--- src/rtl/mac_sequencer.sv ---
// MAC sequencer: walks the x/w buffers for one dot product and
// drives the MAC strobes, then hands the result downstream.
package mac_pkg;
  localparam int Q_INT  = 8;
  localparam int Q_FRAC = 8;
  localparam int Q_SIZE = Q_INT + Q_FRAC;
endpackage

module mac_sequencer
  import mac_pkg::*;
#(
  parameter int ADDR_W = 10,
  parameter int LEN_W  = 10
) (
  input  logic                     clk,
  input  logic                     rst,
  input  logic                     i_start,
  input  logic [LEN_W-1:0]         i_len,
  input  logic [ADDR_W-1:0]        i_x_base,
  input  logic [ADDR_W-1:0]        i_w_base,
  output logic                     o_busy,
  output logic                     o_rd_en,
  output logic [ADDR_W-1:0]        o_x_addr,
  output logic [ADDR_W-1:0]        o_w_addr,
  output logic                     o_mac_acc_loopback,
  output logic                     o_mac_acc_update,
  input  logic signed [Q_SIZE-1:0] i_mac,
  output logic signed [Q_SIZE-1:0] o_result,
  output logic                     o_result_valid,
  input  logic                     i_result_ready
);

  typedef enum logic [1:0] {
    S_IDLE,
    S_FETCH,
    S_DRAIN,
    S_OUT
  } state_t;

  state_t                   r_state;
  logic [LEN_W-1:0]         r_i;
  logic [LEN_W-1:0]         r_last;
  logic                     r_rd_en;
  logic                     r_nz;
  logic                     r_upd;
  logic                     r_loop;
  logic                     r_valid;
  logic [ADDR_W-1:0]        r_x_addr;
  logic [ADDR_W-1:0]        r_w_addr;
  logic signed [Q_SIZE-1:0] r_result;

  always_ff @(posedge clk or posedge rst) begin
    if (rst) begin
      r_state  <= S_IDLE;
      r_i      <= '0;
      r_last   <= '0;
      r_rd_en  <= 1'b0;
      r_nz     <= 1'b0;
      r_upd    <= 1'b0;
      r_loop   <= 1'b0;
      r_valid  <= 1'b0;
      r_x_addr <= '0;
      r_w_addr <= '0;
      r_result <= '0;
    end else begin
      // strobes trail the read by one cycle, matching read latency
      r_upd  <= r_rd_en;
      r_loop <= r_rd_en & r_nz;
      unique case (r_state)
        S_IDLE: begin
          if (i_start) begin
            if (i_len != '0) begin
              r_state  <= S_FETCH;
              r_rd_en  <= 1'b1;
              r_nz     <= 1'b0;
              r_i      <= '0;
              r_last   <= i_len - 1'b1;
              r_x_addr <= i_x_base;
              r_w_addr <= i_w_base;
            end else begin
              r_result <= '0;
              r_valid  <= 1'b1;
              r_state  <= S_OUT;
            end
          end
        end
        S_FETCH: begin
          if (r_i == r_last) begin
            r_rd_en <= 1'b0;
            r_nz    <= 1'b0;
            r_state <= S_DRAIN;
          end else begin
            r_i      <= r_i + 1'b1;
            r_nz     <= 1'b1;
            r_x_addr <= r_x_addr + 1'b1;
            r_w_addr <= r_w_addr + 1'b1;
          end
        end
        S_DRAIN: begin
          r_result <= i_mac;
          r_valid  <= 1'b1;
          r_state  <= S_OUT;
        end
        S_OUT: begin
          if (i_result_ready) begin
            r_valid <= 1'b0;
            r_state <= S_IDLE;
          end
        end
        default: r_state <= S_IDLE;
      endcase
    end
  end

  assign o_busy             = (r_state != S_IDLE);
  assign o_rd_en            = r_rd_en;
  assign o_x_addr           = r_x_addr;
  assign o_w_addr           = r_w_addr;
  assign o_mac_acc_loopback = r_loop;
  assign o_mac_acc_update   = r_upd;
  assign o_result           = r_result;
  assign o_result_valid     = r_valid;

endmodule
--- config.mk ---
export PLATFORM = asap7
export DESIGN_NAME = mac_sequencer
export DESIGN_NICKNAME = d
export VERILOG_FILES = /design/src/rtl/mac_sequencer.sv
export SDC_FILE = /design/constraint.sdc
export NUM_CORES = 1
export LEC_CHECK = 0
export BUFFER_PORTS_ARGS = -buffer_cell BUFx4_ASAP7_75t_R
export CAP_MARGIN = 20
export CORE_MARGIN = 2
export CORE_UTILIZATION = 50
export CORNER = TC
export DETAILED_ROUTE_END_ITERATION = 7
export PLACE_DENSITY_LB_ADDON = 0.1
export SYNTH_ARGS = -nofsm -noshare
export SYNTH_HDL_FRONTEND = slang
export SYNTH_SLANG_ARGS = --single-unit
export TNS_END_PERCENT = 50
--- constraint.sdc ---
# times in ps, capacitances in fF
create_clock -name clk -period 275 [get_ports clk]
set_clock_uncertainty 15 [all_clocks]
set_input_delay 13.75 -clock clk [delete_from_list [all_inputs] [get_ports clk]]
set_output_delay 13.75 -clock clk [all_outputs]
set_load 0.5 [all_outputs]
Word level (Yosys, flattened, before mapping):

Index checks and enable logic that the tools add are counted.

* register bits: 63
* output and inout port bits: 41

* $add $sub $neg: 4
* equality and inequality tests: 10
* multiplexer cells: 32
* bitwise logic cells: 1
* reductions and logical operators: 13

Operators with widths (count)
* $mux W10: 9
* $pmux W10 S2: 3
* $mux W16: 2
* $pmux W16 S2: 1
* $add A10 B1 Y10 const B: 3
* $ne A2 B2 Y1 const B: 6
* $reduce_and A3 Y1: 4
* $reduce_and A4 Y1: 3
* $eq A10 B10 Y1: 1
* $reduce_bool A10 Y1: 1
* $sub A10 B1 Y10 const B: 1
* $mux W1: 9
* $mux W2: 4
* $pmux W2 S4: 1
* $reduce_bool A2 Y1: 3
* $eq A2 B2 Y1 const B: 2
* $pmux W1 S2: 2
* $pmux W1 S3: 1
* $reduce_bool A3 Y1: 1
* $eq A2 B1 Y1 const B: 1
* $logic_not A2 Y1: 1
* $and A1 B1 Y1: 1

Depth between registers and ports, before layout:

Gate-level depths: netlist (run 1).

* depth in word-level cells: 4
* gate-level depth with buffers: 7

Worst setup path after synthesis (run 1):

OpenSTA, ideal clock, no wires.

* kind: reg2reg
* start point: reg r_i[0]
* end point: reg r_w_addr[0] (netlist: o_w_addr[0])
* arrival: 265.0 ps
* required time: 241.2 ps
* path slack: -23.7 ps
* stages on the path, launching flop included: 8
* buffers on the path: 2
* clock period less this slack: 298.7 ps
* cell sequence: DFFASRHQNx1 BUFx2 XNOR2x2 AND4x1 AO31x2 BUFx2 AO221x1 OA21x2

* longest elaborated chain between the ends: 3

Ends and longest elaborated chain
* from (decl): RTL line 41 `logic [LEN_W-1:0] r_i;`
* from (signal assigned): RTL line 93 `r_i <= r_i + 1'b1;`
* $eq A10 B10 Y1: RTL line 88 `if (r_i == r_last) begin`
* $ne A2 B2 Y1 (no source line)
* $reduce_and A4 Y1 (no source line)
* to (signal assigned): RTL line 79 `r_w_addr <= i_w_base;`
* to (signal assigned): RTL line 96 `r_w_addr <= r_w_addr + 1'b1;`
* to (decl): RTL line 49 `logic [ADDR_W-1:0] r_w_addr;`

No other way between the ends.
A chain may end at the register's enable or synchronous reset.

Worst setup path in the final report (run 1):

* start point: reg r_state[0]
* end point: reg r_result[8] (netlist: o_result[8])

* longest elaborated chain between the ends: 3
* elaborated cells between the ends (all ways): 7

Ends and longest elaborated chain
* from (decl): RTL line 40 `state_t r_state;`
* from (signal assigned): RTL line 54 `r_state <= S_IDLE;`
* from (signal assigned): RTL line 73 `r_state <= S_FETCH;`
* from (signal assigned): RTL line 83 `r_state <= S_OUT;`
* $eq A2 B2 Y1 or $logic_not A2 Y1 (tied branches): RTL line 69 `unique case (r_state)`
* $reduce_bool A2 Y1 (no source line) or $ne A2 B2 Y1 (tied branches)
* $reduce_and A3 Y1 (no source line)
* to (signal assigned): RTL line 100 `r_result <= i_mac;`
* to (decl): RTL line 50 `logic signed [Q_SIZE-1:0] r_result;`

Parallel ways exist; a longest one is shown, timed or not.

==> reports/summary.txt, run 1 <==
status = finished, violations left
failing checks = setup timing
Ant. Diodes = 0
most frequent cells in the layout = BUFx2 (136), BUFx4 (90), BUFx3 (74)
Static Leak = 68.4 nW
Seq/Total Area, Yosys = 43.6%
initial DRC count = 172
Area Growth Syn to Fin = 57.1%
most common cell type on the critical path = AO32x1
I/O Buffers = 90
Final Cell Area = 86.0 um2
initial core utilization = 51.5%
largest cells by area after synthesis = DFFASRHQNx1 (44%), AO32x1 (6.4%), INVx1 (4.2%), XNOR2x2 (4.1%), AOI22x1 (4.0%)
share of cells above drive strength 1 = 54.3%
commonest non-fill, non-tap cell in the layout = BUFx2
Min-Delay Path Class = input pin to flip-flop
worst skew pair latency = 67 ps
final core utilization = 80.9%
post-synthesis register bit count = 63
Final #Nets = 772
die width = 14.5 um
router iterations before antenna repair = 4
Syn Std Cell Area = 54.8 um2
row count = 38
vias in the first global route = 5,044
routed vias = 5,403
ys async rst share = 100%
dpl hpwl = 1.06 mm
final total power = 0.00196 W
first-pass GRT wire length = 2.60 mm
GRT Total Usage = 9.57%
Startpoint Class = flip-flop
Cells after Synth = 370
critical path, cell by cell = BUFx6f > OR3x1 > AO32x1 > NAND2x1 > BUFx3 > AO32x1
final worst path period share = 106%
clk slew on worst S/H paths = 39 ps
grt ovf = 0
routed len/inst = 2.07 um
Slew headroom = 64.6%
min cycle time layout = 292 ps
Peak Freq = 3430 MHz
DP Area = 74.1 um2
Max Slew Vio Count = 0
boundary pin count = 91
distinct cell type count after synthesis = 38
clock root buffer = BUFx2
RD Place Congestion = 0.579
pwr/cell area = 22,800 nW/um2
critical path data arrival time = 324 ps
CP max stage cell = DFFASRHQNx1
clk sinks = 63
CP required = 307 ps
post-detailed-routing wire length = 1.67 mm
critical path peak fanout = 5
DRC Markers = 0
H-tree depth = 3
Die ar. = 209 um2
final worst setup slack = -16.5 ps
largest net degree at the start of global routing = 25
Via density = 6.73
core area = 106 um2
Max Cap Violations = 0
kind of critical path = flip-flop to flip-flop
Die Ht = 14.5 um
Synth Flop Type = DFFASRHQNx1
Setup violations, final = 47
Ys Warns = 1
critical path's largest stage delay = 85 ps
worst vdd ir = 11,300 uV
final hold violations = 0
Max Buffers Root-to-Sink = 2
TritonCTS clock tree = built
area leader, netlist = DFFASRHQNx1
Avg Cell Area, Syn = 0.148 um2
RSZ-0062 raised after global routing = yes
endpoint class of the critical path = flip-flop
CTS Buf Count = 9
Slew @ Worst Pin = 113 ps
post-route ant nets = 0
top-area cell type share of the netlist area = 43.6%
==> area by class of cell <==
class	count	area [um2]
repair buffers	304	26.8
multi-input cells	229	26.7
flip-flops and latches	63	23.9
fillers	447	20.4
tie cells	63	2.76
inverters	52	2.30
well taps	76	2.22
clock buffers	10	0.860
clock inverters	6	0.525
==> final timing paths <==
| check | start | to | slack (ps) | depth (start not counted) |
|---|---|---|---|---|
| worst min register to register | r_nz | o_mac_acc_loopback | 41 | 1 |
| worst max register to register | r_state[0] | o_result[8] | -17 | 6 |
| worst max-delay path | r_state[0] | o_result[8] | -17 | 6 |
| max in group asynchronous | rst | o_w_addr[0] | 172 | 6 |
| worst min-delay path | i_w_base[3] | o_w_addr[3] | 4 | 6 |
| min in group asynchronous | rst | o_x_addr[7] | 12 | 6 |
==> per-layer routing <==
metal  wire length (um)  GRT usage (%)  part of all wire (%)
M7                    0              0                     0
M2                  519           18.9                    31
M5                   71           2.90                   4.3
M4                  236           4.67                    14
M3                  838           20.2                    50
M6                    0              0                     0
==> what timing repair did <==
item | in CTS | in global routing
cloned | 1 | 1
resized for setup | 4 | 2
hold buffers | 123 | 4
setup endpoints to repair | 43 | 55
pin swaps | 24 | 8
setup buffers | 7 | 2
hold endpoints to repair | 71 | 5
==> critical path, delay by kind of cell (launching register included) <==
| family | cells | cell delay, ps |
|---|---|---|
| flip-flops | 1 | 85 |
| buffers and inverters | 2 | 55 |
| AO/OA/AOI/OAI | 2 | 67 |
| AND/OR/NAND/NOR | 2 | 48 |
==> through the flow <==
stage               worst slack, ps  hold slack, ps  TNS, ps  cells
floorplan                     -13.9            4.10     -335    432
global placement              -10.3            32.2     -141    649
detailed placement            -16.0            32.4     -180    649
CTS                           -12.7           0.242     -307    796
global route                  -23.0           0.795     -766    803
finish                        -16.5            4.45     -494    803
==> sequential cells by signal, summed over array words and instances, names as in the netlist <==
register	count
o_mac_acc_loopback	1
o_w_addr	10
r_i	10
o_mac_acc_update	1
o_result_valid	1
o_x_addr	10
o_result	16
r_nz	1
o_rd_en	1
r_state	2
r_last	10
==> power breakdown <==
part / switching, W / internal (W)
logic: 0.000571 / 0.000707
clock network: 0.000114 / 0.0000590
registers: 0.0000827 / 0.000427
==> synthesized netlist by cell type (3+ instances only) <==
| master | n |
|---|---|
| AND2x2 | 10 |
| AND3x1 | 6 |
| AND4x1 | 3 |
| AO21x1 | 20 |
| AO32x1 | 30 |
| AOI21x1 | 7 |
| AOI22x1 | 15 |
| BUFx2 | 17 |
| BUFx3 | 6 |
| DFFASRHQNx1 | 63 |
| INVx1 | 52 |
| NAND2x1 | 12 |
| NOR2x1 | 9 |
| NOR3x1 | 3 |
| OA21x2 | 17 |
| OA22x2 | 3 |
| OA31x2 | 3 |
| OAI21x1 | 18 |
| OAI22x1 | 4 |
| OR2x2 | 6 |
| OR3x1 | 17 |
| OR4x1 | 6 |
| OR5x1 | 4 |
| XNOR2x2 | 14 |
| XOR2x2 | 8 |
==> cell families after synthesis <==
group,count (synthesis),synth area share (%)
xor+xnor,22,6.44
buf+inv,78,8.33
simple gates,79,13.7
other cells,1,0.0799
flops,63,43.6
compound gates,127,27.8
No activity file was read; power rests on OpenSTA's default activity.
==> inputs of run 2 (changes only) <==
--- a/config.mk
+++ b/config.mk
@@ -7,8 +7,10 @@
 export LEC_CHECK = 0
 export BUFFER_PORTS_ARGS = -buffer_cell BUFx4_ASAP7_75t_R
 export CAP_MARGIN = 20
+export CELL_PAD_IN_SITES_DETAIL_PLACEMENT = 1
+export CELL_PAD_IN_SITES_GLOBAL_PLACEMENT = 2
 export CORE_MARGIN = 2
-export CORE_UTILIZATION = 50
+export CORE_UTILIZATION = 33
 export CORNER = TC
 export DETAILED_ROUTE_END_ITERATION = 7
 export PLACE_DENSITY_LB_ADDON = 0.1
==> run 2 against run 1 <==
The flow still finishes with violations (setup timing). Setup slack got worse by 0.59 ps. Cell area increased by 1.4%. Total power increased by 4.7%. Cell count increased by 1.5%. Critical path type unchanged. Critical endpoint is now o_w_addr[0].
==> reports/summary.txt, run 2 (same netlist as run 1, synthesis figures left out) <==
clk slew on worst S/H paths = 23 ps
Die Ht = 16.9 um
max reg flops = 16
first-pass GRT wire length = 2.63 mm
initial core utilization = 33.7%
Final #Nets = 766
failing checks = setup timing
critical path peak fanout = 8
final worst setup slack = -17.1 ps
Max Slew Vio Count = 0
boundary pin count = 91
routed len/inst = 2.07 um
Max Cap Violations = 0
critical path data arrival time = 323 ps
I/O Buffers = 90
Die ar. = 285 um2
Via density = 6.20
Slew @ Worst Pin = 117 ps
final total power = 0.00205 W
most frequent cells in the layout = BUFx2 (116), BUFx4 (99), BUFx3 (75)
core area = 162 um2
GR M3 Demand/Resource = 16.4%
final non-filler cell total = 815
largest net degree at the start of global routing = 64
die width = 16.9 um
post-detailed-routing wire length = 1.69 mm
dpl ws = -16.0 ps
row count = 47
endpoint class of the critical path = flip-flop
CTS Buf Count = 9
DRC Markers = 0
Max Buffers Root-to-Sink = 2
status = finished, violations left
Slew headroom = 63.5%
TritonCTS clock tree = built
gr busiest metal = M3
router iterations before antenna repair = 4
commonest non-fill, non-tap cell in the layout = BUFx2
Area Growth Syn to Fin = 59.3%
Min-Delay Path Class = input pin to flip-flop
Peak Freq = 3420 MHz
Setup violations, final = 31
Static Leak = 70.5 nW
min cycle time layout = 292 ps
RSZ-0062 raised after global routing = yes
vias in the first global route = 5,173
dpl hpwl = 1.19 mm
H-tree depth = 3
GRT Total Usage = 7.31%
initial DRC count = 49
kind of critical path = flip-flop to flip-flop
share of cells above drive strength 1 = 54.2%
pwr/cell area = 23,500 nW/um2
Ant. Diodes = 0
CP required = 306 ps
routed vias = 5,052
final hold violations = 0
dpl cells = 670
post-route ant nets = 0
clock root buffer = BUFx4
clk sinks = 63
worst vdd ir = 5720 uV
worst skew pair latency = 63 ps
final worst path period share = 106%
Startpoint Class = flip-flop
M2 usage in global routing = 13.4%
GR Util M4 = 2.46%
RD Place Congestion = 0.545
grt ovf = 0
-- run 2: cell types whose count changed in the layout (fill, tap and decap cells not counted), sizes merged --
cell / change
BUF: -2
INV: -4
-- run 2: path summary, 6_finish.rpt --
kind,slack [ps],startpoint,cells after the start,end
min reg2reg,40,r_nz,1,o_mac_acc_loopback
min,4,i_x_base[0],4,o_x_addr[0]
min in group asynchronous,6,rst,5,o_result[2]
max,-17,r_i[3],6,o_w_addr[0]
max in group asynchronous,199,rst,5,o_w_addr[8]
max reg2reg,-17,r_i[3],6,o_w_addr[0]
-- run 2: stage by stage --
step	util (%)	hold WS, ps	TNS (ps)	area, um2
CTS	53.6	0.640	-232	87.0
global route	53.7	1.05	-676	87.2
finish	53.7	4.39	-338	87.2
global placement	46.1	32.3	-237	74.9
floorplan	-	4.10	-335	57.6
detailed placement	46.1	32.3	-276	74.9
-- run 2: what timing repair did --
item	CTS	global route
cloned	1	1
pin swaps	21	28
setup buffers	11	0
hold buffers	115	1
resized for setup	10	5
setup endpoints to repair	43	54
endpoints found under the hold margin	110	1
-- run 2: cell type report --
type,count,area (um2)
clock buffers,14,1.94
clock inverters,2,0.175
fillers,1176,75.2
inverters,52,2.29
multi-input cells,229,26.8
flip-flops and latches,63,23.9
well taps,94,2.74
tie cells,63,2.76
repair buffers,298,26.7
-- run 2: routing by layer --
| layer | vias up | wire (um) |
|---|---|---|
| M1 | 1948 | - |
| M2 | 2788 | 567 |
| M3 | 231 | 900 |
| M4 | 83 | 119 |
| M5 | 2 | 101 |
| M6 | 0 | 0 |
| M7 | - | 0 |
-- run 2: worst max-delay path: stages (launching register included) --
cell	delay [ps]
DFFASRHQNx1	70
XNOR2x2	34
AND4x1	35
AO31x2	41
BUFx6f	29
AO221x1	25
OA21x2	22
-- run 2: where the power goes --
group / switching (W) / internal, W
combinational: 0.000579 / 0.000723
sequential: 0.0000761 / 0.000428
clock: 0.000108 / 0.000138
==> inputs of run 3 (changes only) <==
--- a/config.mk
+++ b/config.mk
@@ -10,7 +10,7 @@
 export CELL_PAD_IN_SITES_DETAIL_PLACEMENT = 1
 export CELL_PAD_IN_SITES_GLOBAL_PLACEMENT = 2
 export CORE_MARGIN = 2
-export CORE_UTILIZATION = 33
+export CORE_UTILIZATION = 37
 export CORNER = TC
 export DETAILED_ROUTE_END_ITERATION = 7
 export PLACE_DENSITY_LB_ADDON = 0.1
==> constraint.sdc (replaced) <==
# times in ps, capacitances in fF
create_clock -name clk -period 298 [get_ports clk]
set_clock_uncertainty 15 [all_clocks]
set_input_delay 14.9 -clock clk [delete_from_list [all_inputs] [get_ports clk]]
set_output_delay 14.9 -clock clk [all_outputs]
set_load 0.5 [all_outputs]
==> run 3 against run 2 <==
The flow now finishes without violations. Sequential share of layout area up 1.5 points. Cell area down 5.3%. Critical path depth unchanged. Global-route usage up 0.16 points. Clock power down 8.5%. Total power down 12%. Clock-buffer cell count up 2. First-iteration DRC count rose to 3.0 times the previous value.
==> reports/summary.txt, run 3 (same netlist as run 1, synthesis figures left out) <==
initial DRC count = 145
first-pass GRT wire length = 2.50 mm
most frequent cells in the layout = BUFx2 (109), BUFx4 (99), DFFASRHQNx1 (63), TIEHIx1 (63), INVx1 (51)
routed vias = 4,943
status = complete, no violations
share of cells above drive strength 1 = 50.4%
core area = 144 um2
Via density = 6.47
largest net degree at the start of global routing = 42
clock root buffer = BUFx4
post-route ant nets = 0
Slew headroom = 66.4%
commonest non-fill, non-tap cell in the layout = BUFx2
Int Pwr = 0.00114 W
router iterations before antenna repair = 4
register share of total power = 26.2%
min cycle time layout = 297 ps
post-detailed-routing wire length = 1.62 mm
routed len/inst = 2.12 um
delay-heaviest family, CP = compound AO/OA/AOI/OAI gates
Area Growth Syn to Fin = 50.9%
Max Buffers Root-to-Sink = 2
vias in the first global route = 4,736
RD Place Congestion = 0.575
Min-Delay Path Class = input pin to flip-flop
Multi-input gate area = 26.3 um2
Peak Freq = 3370 MHz
RSZ-0062 raised after global routing = yes
Ant. Diodes = 0
CP required = 327 ps
CTS Buf Count = 9
Die Ht = 16.2 um
worst skew pair latency = 63 ps
max reg flops = 16
dpl hpwl = 1.15 mm
hold slack = 2.46 ps
Setup violations, final = 0
Switching Fraction = 36.9%
endpoint class of the critical path = flip-flop
Filler cells = 1,085
critical path peak fanout = 7
clk slew on worst S/H paths = 22 ps
clk sinks = 63
I/O Buffers = 90
row count = 44
kind of critical path = flip-flop to flip-flop
Max Cap Violations = 0
final worst path period share = 99.6%
H-tree depth = 3
CP max stage cell = DFFASRHQNx1
initial core utilization = 38.1%
pwr/cell area = 21,800 nW/um2
Slew @ Worst Pin = 108 ps
GRT Total Usage = 7.47%
Combinational Power Share = 61.3%
TritonCTS clock tree = built
final core utilization = 57.5%
final hold violations = 0
Startpoint Class = flip-flop
Final #Nets = 721
Final Cell Area = 82.6 um2
Max Slew Vio Count = 0
critical path, cell by cell = XNOR2x2 > AND4x1 > AO31x2 > BUFx6f > AO222x2 > OA21x2
Psw = 0.000663 W
critical path's largest stage delay = 68 ps
dpl cells = 637
die width = 16.2 um
Buf+Inv Stages, Crit Path = 1
boundary pin count = 91
grt ovf = 0
DRC Markers = 0
worst vdd ir = 5140 uV
register area = 23.9 um2
Die ar. = 261 um2
final non-filler cell total = 764
Static Leak = 64.3 nW
Clock power frac = 12.5%
DP Area = 72.2 um2
critical path data arrival time = 326 ps
final total power = 0.00180 W
[run 3: power groups by stage]
stage | clock network (W) | registers (W) | logic (W)
detailed placement | 0 | 0.000478 | 0.00103
global route | 0.000235 | 0.000479 | 0.00116
CTS | 0.000228 | 0.000471 | 0.00109
floorplan | 0 | 0.000490 | 0.000694
global placement | 0 | 0.000476 | 0.00103
finish | 0.000225 | 0.000471 | 0.00110
[run 3: cell type report]
type                    count  area share [%]
flip-flops and latches     63            28.9
repair buffers            254            27.4
inverters                  52            2.77
clock buffers              16            2.61
well taps                  88            3.11
tie cells                  63            3.33
multi-input cells         228            31.9
[run 3: what timing repair did]
action,CTS,global route
hold buffers,107,1
cloned,0,1
endpoints found under the setup margin,1,6
pin swaps,1,11
gates resized for setup,0,4
setup buffers,0,2
hold endpoints to repair,71,1
[run 3: final timing paths]
kind	from	end	slack [ps]	cells after the start
setup / recovery	r_i[9]	o_w_addr[6]	1	6
hold / removal	i_mac[0]	o_result[0]	2	4
setup reg to reg	r_i[9]	o_w_addr[6]	1	6
hold reg to reg	r_nz	o_mac_acc_loopback	42	1
max in group asynchronous	rst	o_x_addr[7]	155	6
min in group asynchronous	rst	r_i[9]	16	5
[run 3: routing by layer]
metal	wire length (um)	share of wire, %	vias up	global-route usage, %
M7	0	0	-	0
M6	0	0	0	0
M5	62	3.8	4	2.28
M4	156	9.6	50	2.76
M3	745	46	273	14.4
M2	656	40	2761	17.1
M1	-	-	1855	-
[run 3: metrics by stage]
step	setup WS, ps	setup TNS (ps)
6_report	1.23	0
5_1_grt	-4.69	-20.0
4_1_cts	0.929	0
3_5_place_dp	8.34	0
3_3_place_gp	8.50	0
2_1_floorplan	1.04	0
[run 3: worst register-to-register path, stage by stage, from the launching register on]
cell,delay (ps)
DFFASRHQNx1,68
XNOR2x2,34
AND4x1,38
AO31x2,43
BUFx6f,31
AO222x2,26
OA21x2,22
